[src/rtl/v_pkg.sv]
// Shared types for the list-update path: command fields, the update bundle
// carried from the issue stage into the pipeline, and the issue FIFO depth.
package v_pkg;

    localparam int ID_W   = 4;
    localparam int CMD_W  = 2;
    localparam int KEY_W  = 8;
    localparam int SIZE_W = 8;

    typedef logic [ID_W-1:0]   id_t;
    typedef logic [CMD_W-1:0]  cmd_t;
    typedef logic [KEY_W-1:0]  key_t;
    typedef logic [SIZE_W-1:0] size_t;

    typedef struct packed {
        id_t   prod_id;
        cmd_t  cmd;
        key_t  key;
        size_t size;
    } upd_t;

    localparam int UPD_W       = $bits(upd_t);
    localparam int UPD_ISSUE_N = 4;

    // True when an occupied slot carries the given producer id.
    function automatic logic id_hit(input logic vld, input id_t slot_id, input id_t id);
        return vld && (slot_id == id);
    endfunction

endpackage

[src/rtl/v_upd_fifo.sv]
// In-order FIFO of update commands. The caller guarantees push only when not
// full and pop only when not empty; pointers wrap naturally since N is a
// power of two. Head data is a direct read of the read-pointer slot.
module v_upd_fifo
    import v_pkg::*;
#(
    parameter int  N = UPD_ISSUE_N,
    parameter type T = upd_t
) (
    input  logic                   clk,
    input  logic                   rst,
    input  logic                   push,
    input  T                       push_data,
    input  logic                   pop,
    output T                       head,
    output logic [$clog2(N):0]     occ,
    output logic                   full,
    output logic                   empty
);

    localparam int AW = $clog2(N);
    localparam logic [AW:0] FULL_OCC = (AW+1)'(N);

    T              mem [N];
    logic [AW-1:0] wr_ptr;
    logic [AW-1:0] rd_ptr;

    // Storage write; contents need no reset because occ gates every read.
    always_ff @(posedge clk) begin
        if (push) begin
            mem[wr_ptr] <= push_data;
        end
    end

    // Pointer and occupancy bookkeeping; simultaneous push/pop leaves occ unchanged.
    always_ff @(posedge clk) begin
        if (rst) begin
            wr_ptr <= '0;
            rd_ptr <= '0;
            occ    <= '0;
        end else begin
            if (push) wr_ptr <= wr_ptr + 1'b1;
            if (pop)  rd_ptr <= rd_ptr + 1'b1;
            case ({push, pop})
                2'b10:   occ <= occ + 1'b1;
                2'b01:   occ <= occ - 1'b1;
                default: occ <= occ;
            endcase
        end
    end

    assign head  = mem[rd_ptr];
    assign full  = (occ == FULL_OCC);
    assign empty = (occ == '0);

endmodule

[src/rtl/v_upd_issue.sv]
// Issue stage ahead of the list-update pipeline. Commands are buffered in an
// in-order FIFO; the head is issued onto a registered one-cycle update bus
// unless its producer already has an update in flight (issue register or
// pipeline S1..S4), which keeps at most one update per producer in flight.
//
// Input handshake: a command transfers on a rising clk edge where
// i_in_vld and o_in_rdy are both high. o_in_rdy depends only on rst and the
// registered occupancy, never on i_in_vld or on a same-cycle pop, so a full
// FIFO cannot accept even in the cycle it issues. The update bus has no
// backpressure: o_upd_vld_r high for one cycle is one update.
module v_upd_issue
    import v_pkg::*;
#(
    parameter int N       = UPD_ISSUE_N,
    parameter int STALL_W = 16
) (
    input  logic                  clk,
    input  logic                  rst,
    input  logic                  i_in_vld,
    output logic                  o_in_rdy,
    input  id_t                   i_in_prod_id,
    input  cmd_t                  i_in_cmd,
    input  key_t                  i_in_key,
    input  size_t                 i_in_size,
    input  logic                  i_s1_upd_vld_r,
    input  id_t                   i_s1_upd_prod_id_r,
    input  logic                  i_s2_upd_vld_r,
    input  id_t                   i_s2_upd_prod_id_r,
    input  logic                  i_s3_upd_vld_r,
    input  id_t                   i_s3_upd_prod_id_r,
    input  logic                  i_s4_upd_vld_r,
    input  id_t                   i_s4_upd_prod_id_r,
    output logic                  o_upd_vld_r,
    output id_t                   o_upd_prod_id_r,
    output cmd_t                  o_upd_cmd_r,
    output key_t                  o_upd_key_r,
    output size_t                 o_upd_size_r,
    output logic [$clog2(N):0]    o_occ_r,
    output logic                  o_busy,
    input  logic                  i_stall_clr,
    output logic [STALL_W-1:0]    o_stall_cnt_r
);

    logic               push;
    logic               pop;
    logic               full;
    logic               empty;
    logic               hz;
    upd_t               in_upd;
    upd_t               head_upd;
    logic [$clog2(N):0] occ;

    assign in_upd = '{prod_id: i_in_prod_id, cmd: i_in_cmd, key: i_in_key, size: i_in_size};

    assign o_in_rdy = !rst && !full;
    assign push     = i_in_vld && o_in_rdy;

    v_upd_fifo #(
        .N (N),
        .T (upd_t)
    ) u_fifo (
        .clk       (clk),
        .rst       (rst),
        .push      (push),
        .push_data (in_upd),
        .pop       (pop),
        .head      (head_upd),
        .occ       (occ),
        .full      (full),
        .empty     (empty)
    );

    // Head collides with any in-flight update: issue register or pipeline S1..S4.
    always_comb begin
        hz = id_hit(o_upd_vld_r,    o_upd_prod_id_r,    head_upd.prod_id)
           | id_hit(i_s1_upd_vld_r, i_s1_upd_prod_id_r, head_upd.prod_id)
           | id_hit(i_s2_upd_vld_r, i_s2_upd_prod_id_r, head_upd.prod_id)
           | id_hit(i_s3_upd_vld_r, i_s3_upd_prod_id_r, head_upd.prod_id)
           | id_hit(i_s4_upd_vld_r, i_s4_upd_prod_id_r, head_upd.prod_id);
    end

    assign pop = !empty && !hz;

    // Issue register: one-cycle pulse on pop; payload holds between issues.
    always_ff @(posedge clk) begin
        if (rst) begin
            o_upd_vld_r     <= 1'b0;
            o_upd_prod_id_r <= '0;
            o_upd_cmd_r     <= '0;
            o_upd_key_r     <= '0;
            o_upd_size_r    <= '0;
        end else begin
            o_upd_vld_r <= pop;
            if (pop) begin
                o_upd_prod_id_r <= head_upd.prod_id;
                o_upd_cmd_r     <= head_upd.cmd;
                o_upd_key_r     <= head_upd.key;
                o_upd_size_r    <= head_upd.size;
            end
        end
    end

    // Saturating count of cycles the head was held back by a hazard; clear wins.
    always_ff @(posedge clk) begin
        if (rst || i_stall_clr) begin
            o_stall_cnt_r <= '0;
        end else if (!empty && hz && (o_stall_cnt_r != '1)) begin
            o_stall_cnt_r <= o_stall_cnt_r + 1'b1;
        end
    end

    // Structural invariants of the push/pop control.
    always_ff @(posedge clk) begin
        if (!rst) begin
            assert (!(push && full));
            assert (!(pop && empty));
            assert (!(pop && hz));
        end
    end

    assign o_occ_r = occ;
    assign o_busy  = (occ != '0) || o_upd_vld_r;

endmodule
[config.mk]
export PLATFORM = ihp-sg13g2
export DESIGN_NAME = v_upd_issue
export DESIGN_NICKNAME = d
export VERILOG_FILES = /design/src/rtl/v_pkg.sv /design/src/rtl/v_upd_fifo.sv /design/src/rtl/v_upd_issue.sv
export SDC_FILE = /design/constraint.sdc
export NUM_CORES = 1
export LEC_CHECK = 0
export BUFFER_PORTS_ARGS = -buffer_cell sg13g2_buf_2
export CORE_MARGIN = 20
export CORE_UTILIZATION = 25
export DETAILED_ROUTE_END_ITERATION = 7
export HOLD_SLACK_MARGIN = 0.1
export PLACE_DENSITY = 0.48
export SLEW_MARGIN = 30
export SYNTH_ARGS = -nofsm -noshare
export SYNTH_HDL_FRONTEND = slang
export SYNTH_SLANG_ARGS = --single-unit
[constraint.sdc]
create_clock -name clk -period 2.4 [get_ports clk]
set_clock_uncertainty 0.15 [all_clocks]
set_input_delay 0.24 -clock clk [delete_from_list [all_inputs] [get_ports clk]]
set_output_delay 0.24 -clock clk [all_outputs]
set_load 0.005 [all_outputs]
==> results of run 1 <==
power by group:
part           internal, W  total, W  switching [W]
logic             0.000829   0.00141       0.000581
clock network      0.00198   0.00282       0.000838
registers          0.00365   0.00382       0.000168
worst paths after layout:
check | start | end | cells past startpoint
min reg2reg | o_upd_size_r[0] | o_upd_size_r[0] | 2
min | o_upd_size_r[0] | o_upd_size_r[0] | 2
max reg2reg | flop | o_stall_cnt_r[7] | 11
max | flop | o_stall_cnt_r[7] | 11
area by class of cell:
cell class / instances / share of cell area (%)
Sequential cell: 136 / 42.8
Multi-Input combinational cell: 325 / 30.5
Timing Repair Buffer: 156 / 9.83
Clock buffer: 49 / 9.67
Tie cell: 136 / 6.34
Inverter: 17 / 0.595
Clock inverter: 8 / 0.280
stage by stage:
step / power (W) / hold slack, ns / std cells
final: 0.00805 / 0.146 / 827
after global routing: 0.00842 / 0.163 / 827
after CTS: 0.00815 / 0.150 / 827
after detailed placement: 0.00526 / 0.142 / 745
after global placement: 0.00526 / 0.141 / 745
after floorplan: 0.00491 / 0.135 / 650
per-layer routing:
metal / up-vias / routed length [um] / part of all wire, % / GRT usage [%]
Metal5: - / 0 / 0 / 0
Metal4: 0 / 21 / 0.092 / 0
Metal3: 9 / 11000 / 48 / 8.22
Metal2: 1906 / 11800 / 52 / 10.7
Metal1: 2440 / - / - / -
logic make-up after synthesis:
| kind of cell | count (synthesis) | synth area share (%) |
|---|---|---|
| AO/OA/AOI/OAI | 56 | 4.89 |
| flip-flops | 136 | 55.8 |
| other | 1 | 0.0608 |
| multiplexers | 122 | 21.9 |
| XOR/XNOR | 30 | 3.65 |
| buffers and inverters | 53 | 4.50 |
| AND/OR/NAND/NOR | 117 | 9.21 |
what timing repair did:
action | in CTS | in global routing
hold endpoints to repair | 97 | 0
gates resized for setup | 0 | 0
hold buffers | 25 | 0
sequential cells by signal (all words and copies together), names as in the netlist, named ones only:
| signal | cells |
|---|---|
| u_fifo.mem | 88 |
| o_upd_cmd_r | 2 |
| o_upd_size_r | 8 |
| o_stall_cnt_r | 16 |
| u_fifo.rd_ptr | 2 |
| u_fifo.occ | 3 |
| o_upd_prod_id_r | 4 |
| u_fifo.wr_ptr | 2 |
| o_upd_key_r | 8 |
| o_upd_vld_r | 1 |
critical path, cell delays in order, from the launching register on:
cell	delay (ns)
dfrbpq_1	0.26
buf_1	0.14
buf_1	0.15
mux2_2	0.24
xor2_1	0.12
nor4_2	0.18
nor3_2	0.10
a221oi_1	0.16
buf_1	0.17
buf_1	0.19
nand3_1	0.12
a21oi_1	0.09
cells in the mapped netlist (2+ instances only):
cell type    n
dfrbpq_1   136
mux2_1      99
a21oi_1     34
nand2_1     23
buf_1       20
mux4_1      20
nand2b_1    19
nand3_1     18
xor2_1      18
inv_1       17
a21o_1      13
and2_1      13
nor2_1      13
xnor2_1     12
nor2b_1     10
buf_2        8
nor4_2       5
a221oi_1     4
a22oi_1      4
and4_1       4
buf_16       3
buf_4        3
mux2_2       3
nand4_1      3
nor3_1       3
buf_8        2
or2_1        2
==> flow_summary.ini, run 1 <==
[sta]
tightestPinTransition_ns = 0.462
clock.fmax_mhz = 460
rsz0062_at_grt = no
period_minus_slack_ns = 2.17
slew_headroom_pct = 81.6
slew_violations = 0
min_period_over_period_pct = 90.5
setup_tns_ns = 0
drv_fanout = 1
hold_violations = 0
final-setup-viol-count = 0
setup_ws_ns = 0.228

[finish]
final_util_pct = 33.1
antenna_cells = 0
drive_gt1_share_pct = 18.6
fillers = 3051
layout_common_cells = dfrbpq_1, tiehi, mux2_1
multi_input_area_mm2 = 0.00474
regArea_mm2 = 0.00666
layout.nets = 867
area_delta_synth_final_pct = 30.2
finalInstanceArea_mm2 = 0.0156

[synth]
netlist_instances = 515
seq_area_frac_synth_pct = 55.8
syn-mean-instance-area_um2 = 23.2
synth_area_leaders = dfrbpq_1, mux2_1, mux4_1
synthDistinctLibCells = 33
yosysTopAreaCellShare_pct = 55.8
syn-cell-area_mm2 = 0.0119
yosysWarnings = 1
synth_top_cell_by_area = dfrbpq_1
ys.flop_type = dfrbpq_1
ys_ff_latch = 136

[status]
violations = fanout limit
status = complete, but fails checks

[floorplanning]
rows = 57
die_w_um = 259
coreArea_mm2 = 0.0471
taps = 0
dieHeight_um = 259
ioPinCount = 90
start_util_pct = 25.4
dieArea_mm2 = 0.0669

[detailed_routing]
vias = 4355
route.detailed.drc = 0
ant_nets = 0
routed_wl_um = 22800
first_pass_iters = 4
drt_iter0_drc = 131
wl_per_cell_um = 27.6
vias_per_cell = 5.27

[worst_setup_path]
crit_fanout = 8
crit_required_ns = 2.49
critPathKind = flop to flop
cp-start-kind = flop
worstPathArrival_ns = 2.27
reg2reg_slack_ns = 0.23
cp-end-kind = flop

[global_route]
grt_pass1_vias = 4940
overflow = 0
grt_max_degree = 17
antenna_found_initial = 0
grt_pass1_wl_um = 34800
grt_use_total_pct = 4.68

[power_and_ir_drop]
power_leakage_nw = 2060
ir_drop_v = 0.00474
power_density_mw_per_mm2 = 518

[cts]
h-tree-depth = 5
cts_root_buffer = buf_8
numCtsBuffers = 49
clk_pin_slew_worst_paths_ns = 0.03
cts_setup_buffers = 0
cts_buffer_depth = 3
clock_latency_ns = 0.37
cts_sinks = 136
cts_tree = built

[placed_design]
pre_cts_ws_ns = 0.234
place_area_mm2 = 0.0136
dpl.hpwl_um = 17000
routabilityCongestion = 0.482
io_buffers = 89

[hold_path]
hold_path.class = flop to flop

[run]
cap_viol_max_count = 0
Note: power is estimated with default switching activity, not from simulation.
==> run 2: changes to the inputs <==
==> constraint.sdc (replaced) <==
create_clock -name clk -period 2.1 [get_ports clk]
set_clock_uncertainty 0.15 [all_clocks]
set_input_delay 0.21 -clock clk [delete_from_list [all_inputs] [get_ports clk]]
set_output_delay 0.21 -clock clk [all_outputs]
set_load 0.005 [all_outputs]
==> run 2 against run 1 <==
Against the previous run: the flow still finishes with violations (fanout limit); die area is the same; maximum frequency increased by 12%; clock power up 15%; sequential power grew 14%; design area up 0.50%; worst setup slack got worse by 0.064 ns; global-route usage hardly changed; register-to-register slack got worse by 0.06 ns; cell count rose by 0.73%.
==> flow_summary.ini, run 2 (same netlist as run 1, synthesis figures left out) <==
[status]
status = complete, but fails checks
violations = fanout limit

[detailed_routing]
route.detailed.drc = 0
first_pass_iters = 4
dr_wl_metal4_um = 9
drt_iter0_drc = 159
vias_per_cell = 5.19
metal2Wirelength_um = 12200
wl_metal3_um = 10800
wl_per_cell_um = 27.6
routed_wl_um = 23000
vias = 4321
ant_nets = 0

[worst_setup_path]
worst-path-stages = 10
worstPathArrival_ns = 2.03
cp-start-kind = flop
path_buf_inv = 2
cp-end-kind = flop
cp_top_family = multiplexers
reg2reg_to = o_stall_cnt_r[10]
rr_worst_depth = 10
critPathKind = flop to flop
endpoint = o_stall_cnt_r[10]
reg2reg_slack_ns = 0.16
cpPeakStageDelay_ns = 0.34
crit_required_ns = 2.20
crit_fanout = 7
slowest_stage = mux4_1
worstPathCellList = mux4_1, xnor2_1, nand2_1, nor4_2, nor3_2, a221oi_1, buf_2, buf_1, nand3_1, mux2_1

[sta]
period_minus_slack_ns = 1.94
clock.fmax_mhz = 516
tightestPinTransition_ns = 0.468
hold_violations = 0
setup_tns_ns = 0
final-setup-viol-count = 0
slew_violations = 0
drv_fanout = 1
rsz0062_at_grt = no
timing.hold.ws_ns = 0.115
slew_headroom_pct = 81.3
min_period_over_period_pct = 92.2

[cts]
numCtsBuffers = 49
cts_tree = built
h-tree-depth = 5
clock_latency_ns = 0.37
cts_root_buffer = buf_8
clk_pin_slew_worst_paths_ns = 0.02
cts_sinks = 136
cts_buffer_depth = 3

[finish]
layout_common_cells = tiehi, dfrbpq_1, mux2_1
instances_no_fill = 833
antenna_cells = 0
finalInstanceArea_mm2 = 0.0156
area_delta_synth_final_pct = 30.9
layout.nets = 873
reg.largest.list = u_fifo.mem x88, o_stall_cnt_r x16
drive_gt1_share_pct = 19.3
top_register = u_fifo.mem
largest_reg_flops = 88
mostFrequentLayoutCell = tiehi

[global_route]
grt_pass1_vias = 4918
grt_use_total_pct = 4.67
use_metal4_pct = 0
grt_pass1_wl_um = 34800
top_usage_layer = Metal2
overflow = 0
grt_max_degree = 17
grtUsagemetal3_pct = 8.02
antenna_found_initial = 0
globalRoutemetal2Util_pct = 10.9

[placed_design]
dpl.hpwl_um = 17100
routabilityCongestion = 0.480
placed_cells = 748
io_buffers = 89
place_area_mm2 = 0.0136

[power_and_ir_drop]
p_clk_share_pct = 35.0
power_leakage_nw = 2070
power_density_mw_per_mm2 = 592
internal_power_w = 0.00742
seq_power_share_pct = 47.2
p_sw_w = 0.00183
p_comb_share_pct = 17.9
ir_drop_v = 0.00641
switching_share_pct = 19.8

[hold_path]
hold_path.class = input pin to flop
min_from = rst
hold-path-cell-count = 3

[floorplanning]
rows = 57
ioPinCount = 90
dieHeight_um = 259
taps = 0
dieArea_mm2 = 0.0669
start_util_pct = 25.4
coreArea_mm2 = 0.0471
die_w_um = 259

[run]
cap_viol_max_count = 0
## run 2: cell count changes in the layout (fill, tap and decap cells not counted)
cell      previous run  this run
buf_1               37        38
buf_2               94        95
buf_4                0         4
dfrbpq_1           136       134
dfrbpq_2             0         2
## run 2: repair_timing
| item | 4_1_cts | 5_1_grt |
|---|---|---|
| setup endpoints to repair | 0 | 34 |
| resized for setup | 0 | 7 |
| setup buffers | 0 | 3 |
| hold buffers | 25 | 0 |
| endpoints found under the hold margin | 99 | 0 |
## run 2: how the worst min path moves through the flow
stage	slack, ns	to
final	0.12	o_upd_key_r[7]
after global routing	0.15	o_upd_key_r[7]
after CTS	0.13	u_fifo.occ[1]
after detailed placement	0.14	o_upd_size_r[1]
after global placement	0.14	o_upd_size_r[1]
after floorplan	0.14	o_upd_cmd_r[0]
## run 2: tightest hold or removal path, cell delays in order
cell and delay [ns]:
buf_2 0.10, buf_1 0.19, a21oi_1 0.07
## run 2: power groups by stage
| stage | clock network, W | logic, W | registers (W) |
|---|---|---|---|
| 6_report | 0.00323 | 0.00165 | 0.00436 |
| 5_1_grt | 0.00342 | 0.00181 | 0.00441 |
| 4_1_cts | 0.00329 | 0.00167 | 0.00437 |
| 3_5_place_dp | 0 | 0.00162 | 0.00440 |
| 3_3_place_gp | 0 | 0.00162 | 0.00440 |
| 2_1_floorplan | 0 | 0.00128 | 0.00433 |
## run 2: metrics by stage
| step | total power, W | worst slack (ns) | util, % |
|---|---|---|---|
| finish | 0.00925 | 0.163 | 33.2 |
| global route | 0.00964 | 0.00967 | 33.2 |
| CTS | 0.00933 | 0.0282 | 33.1 |
| detailed placement | 0.00602 | 0.0435 | 29.0 |
| global placement | 0.00603 | 0.0331 | 29.0 |
| floorplan | 0.00561 | 0.269 | - |
## run 2: layout make-up
| class | count | area (um2) |
|---|---|---|
| fill | 3002 | 31400 |
| sequential | 136 | 6670 |
| multi-input combinational | 325 | 4740 |
| timing repair buffer | 162 | 1600 |
| clock buffer | 49 | 1500 |
| tie | 136 | 987 |
| inverter | 17 | 92.5 |
| clock inverter | 8 | 43.5 |
## run 2: layer usage
| layer | share of wire (%) | vias to the layer above |
|---|---|---|
| Metal5 | 0 | - |
| Metal4 | 0.039 | 0 |
| Metal3 | 47 | 6 |
| Metal2 | 53 | 1874 |
| Metal1 | - | 2441 |
==> run 3: changes to the inputs <==
==> constraint.sdc (replaced) <==
create_clock -name clk -period 2.1 [get_ports clk]
set_clock_uncertainty 0.15 [all_clocks]
set_input_delay 0.105 -clock clk [delete_from_list [all_inputs] [get_ports clk]]
set_output_delay 0.105 -clock clk [all_outputs]
set_load 0.005 [all_outputs]
==> run 3 against run 2 <==
Against the previous run: via count up 0.65%; sequential share of layout area is essentially flat; maximum frequency fell by 1.3%; cell count grew 0.12%; highest routed layer unchanged; first-iteration DRC count is 22% lower; largest cell class unchanged; the run still ends with fanout limit unresolved.
==> flow_summary.ini, run 3 (same netlist as run 1, synthesis figures left out) <==
[worst_setup_path]
cp-end-kind = flop
crit_required_ns = 2.19
cp-start-kind = flop
worstPathArrival_ns = 2.05
reg2reg_to = o_stall_cnt_r[7]
critPathKind = flop to flop
rr_worst_depth = 10
crit_fanout = 8
reg2reg_slack_ns = 0.14

[floorplanning]
die_w_um = 259
dieHeight_um = 259
taps = 0
coreArea_mm2 = 0.0471
ioPinCount = 90
dieArea_mm2 = 0.0669
start_util_pct = 25.4
rows = 57

[detailed_routing]
vias = 4349
ant_nets = 0
wl_metal3_um = 10900
route.detailed.drc = 0
first_pass_iters = 6
wl_per_cell_um = 27.5
routed_wl_um = 22900
vias_per_cell = 5.21
metal2Wirelength_um = 12000
drt_iter0_drc = 124
dr_wl_metal4_um = 33

[placed_design]
routabilityCongestion = 0.480
dpl.hpwl_um = 17100
io_buffers = 89
placed_cells = 750

[finish]
top_register = u_fifo.mem
layout.nets = 874
area_delta_synth_final_pct = 31.0
layout_common_cells = tiehi, dfrbpq_1, mux2_1
instances_no_fill = 834
multi_input_area_mm2 = 0.00474
regArea_mm2 = 0.00667
fillers = 3011
mostFrequentLayoutCell = tiehi
antenna_cells = 0
largest_reg_flops = 88
reg.largest.list = u_fifo.mem x88, o_stall_cnt_r x16
drive_gt1_share_pct = 19.2

[power_and_ir_drop]
p_comb_share_pct = 17.8
p_sw_w = 0.00184
p_clk_share_pct = 35.0
power_density_mw_per_mm2 = 591
seq_power_share_pct = 47.2
ir_drop_v = 0.00435
internal_power_w = 0.00741
power_leakage_nw = 2060
switching_share_pct = 19.8

[hold_path]
min_from = i_s1_upd_prod_id_r[2]
hold-path-cell-count = 7
hold_path.class = input pin to flop

[cts]
cts_tree = built
cts_sinks = 136
numCtsBuffers = 49
cts_root_buffer = buf_8
clock_latency_ns = 0.37
cts_buffer_depth = 3
clk_pin_slew_worst_paths_ns = 0.03
h-tree-depth = 5

[status]
violations = fanout limit
status = complete, but fails checks

[sta]
min_period_over_period_pct = 93.4
slew_headroom_pct = 81.4
drv_fanout = 1
tightestPinTransition_ns = 0.467
period_minus_slack_ns = 1.96
slew_violations = 0
final-setup-viol-count = 0
setup_tns_ns = 0
rsz0062_at_grt = no
hold_violations = 0
timing.hold.ws_ns = 0.136
clock.fmax_mhz = 510

[global_route]
antenna_found_initial = 0
overflow = 0
grt_use_total_pct = 4.67
grt_pass1_wl_um = 34600
grt_max_degree = 17
globalRoutemetal2Util_pct = 10.7
use_metal4_pct = 0
top_usage_layer = Metal2
grtUsagemetal3_pct = 8.16
grt_pass1_vias = 4943

[run]
cap_viol_max_count = 0
## run 3: changes by cell type in the layout (fill, tap and decap cells not counted), sizes merged
cell and delta:
dlygate4sd3 +1
## run 3: metrics by stage
step	utilization (%)	cell area (um2)	power [W]	setup slack, ns
CTS	33.2	15600	0.00935	0.00189
floorplan	-	12900	0.00561	0.269
global route	33.3	15600	0.00967	0.00128
detailed placement	29.0	13600	0.00604	-0.00259
global placement	29.0	13600	0.00604	0.00957
finish	33.3	15600	0.00925	0.139
## run 3: power by group through the flow
stage / clock network, W / registers [W] / logic (W)
3_3_place_gp: 0 / 0.00441 / 0.00164
2_1_floorplan: 0 / 0.00433 / 0.00128
6_report: 0.00324 / 0.00437 / 0.00165
4_1_cts: 0.00330 / 0.00437 / 0.00168
3_5_place_dp: 0 / 0.00440 / 0.00163
5_1_grt: 0.00343 / 0.00441 / 0.00183
## run 3: cell type report
cell class	count	area share, %
Inverter	17	0.591
Sequential cell	136	42.6
Timing Repair Buffer	163	10.3
Clock buffer	49	9.61
Clock inverter	8	0.278
Tie cell	136	6.31
Multi-Input combinational cell	325	30.3
## run 3: critical path, cell delays in order (launching register included)
cell and delay [ns]:
dfrbpq_2 0.24, mux2_2 0.22, mux2_2 0.18, xor2_1 0.12
nor4_2 0.18, nor3_2 0.09, a221oi_1 0.17, buf_2 0.15
buf_2 0.13, nand3_1 0.11, a21oi_1 0.08
## run 3: worst max path at each step
stage,cells past startpoint,to
after floorplan,10,o_stall_cnt_r[10]
after global placement,11,o_stall_cnt_r[5]
after detailed placement,11,o_stall_cnt_r[7]
after CTS,10,o_stall_cnt_r[7]
after global routing,10,o_stall_cnt_r[7]
final,10,o_stall_cnt_r[7]
## run 3: timing repair
item | 4_1_cts | 5_1_grt
setup endpoints to repair | 1 | 30
hold buffers | 26 | 0
gates resized for setup | 2 | 7
setup buffers | 0 | 1
endpoints found under the hold margin | 109 | 0
## run 3: layer usage
| metal | share of wire (%) | vias up |
|---|---|---|
| Metal5 | 0 | - |
| Metal4 | 0.14 | 0 |
| Metal3 | 47 | 10 |
| Metal2 | 53 | 1891 |
| Metal1 | - | 2448 |
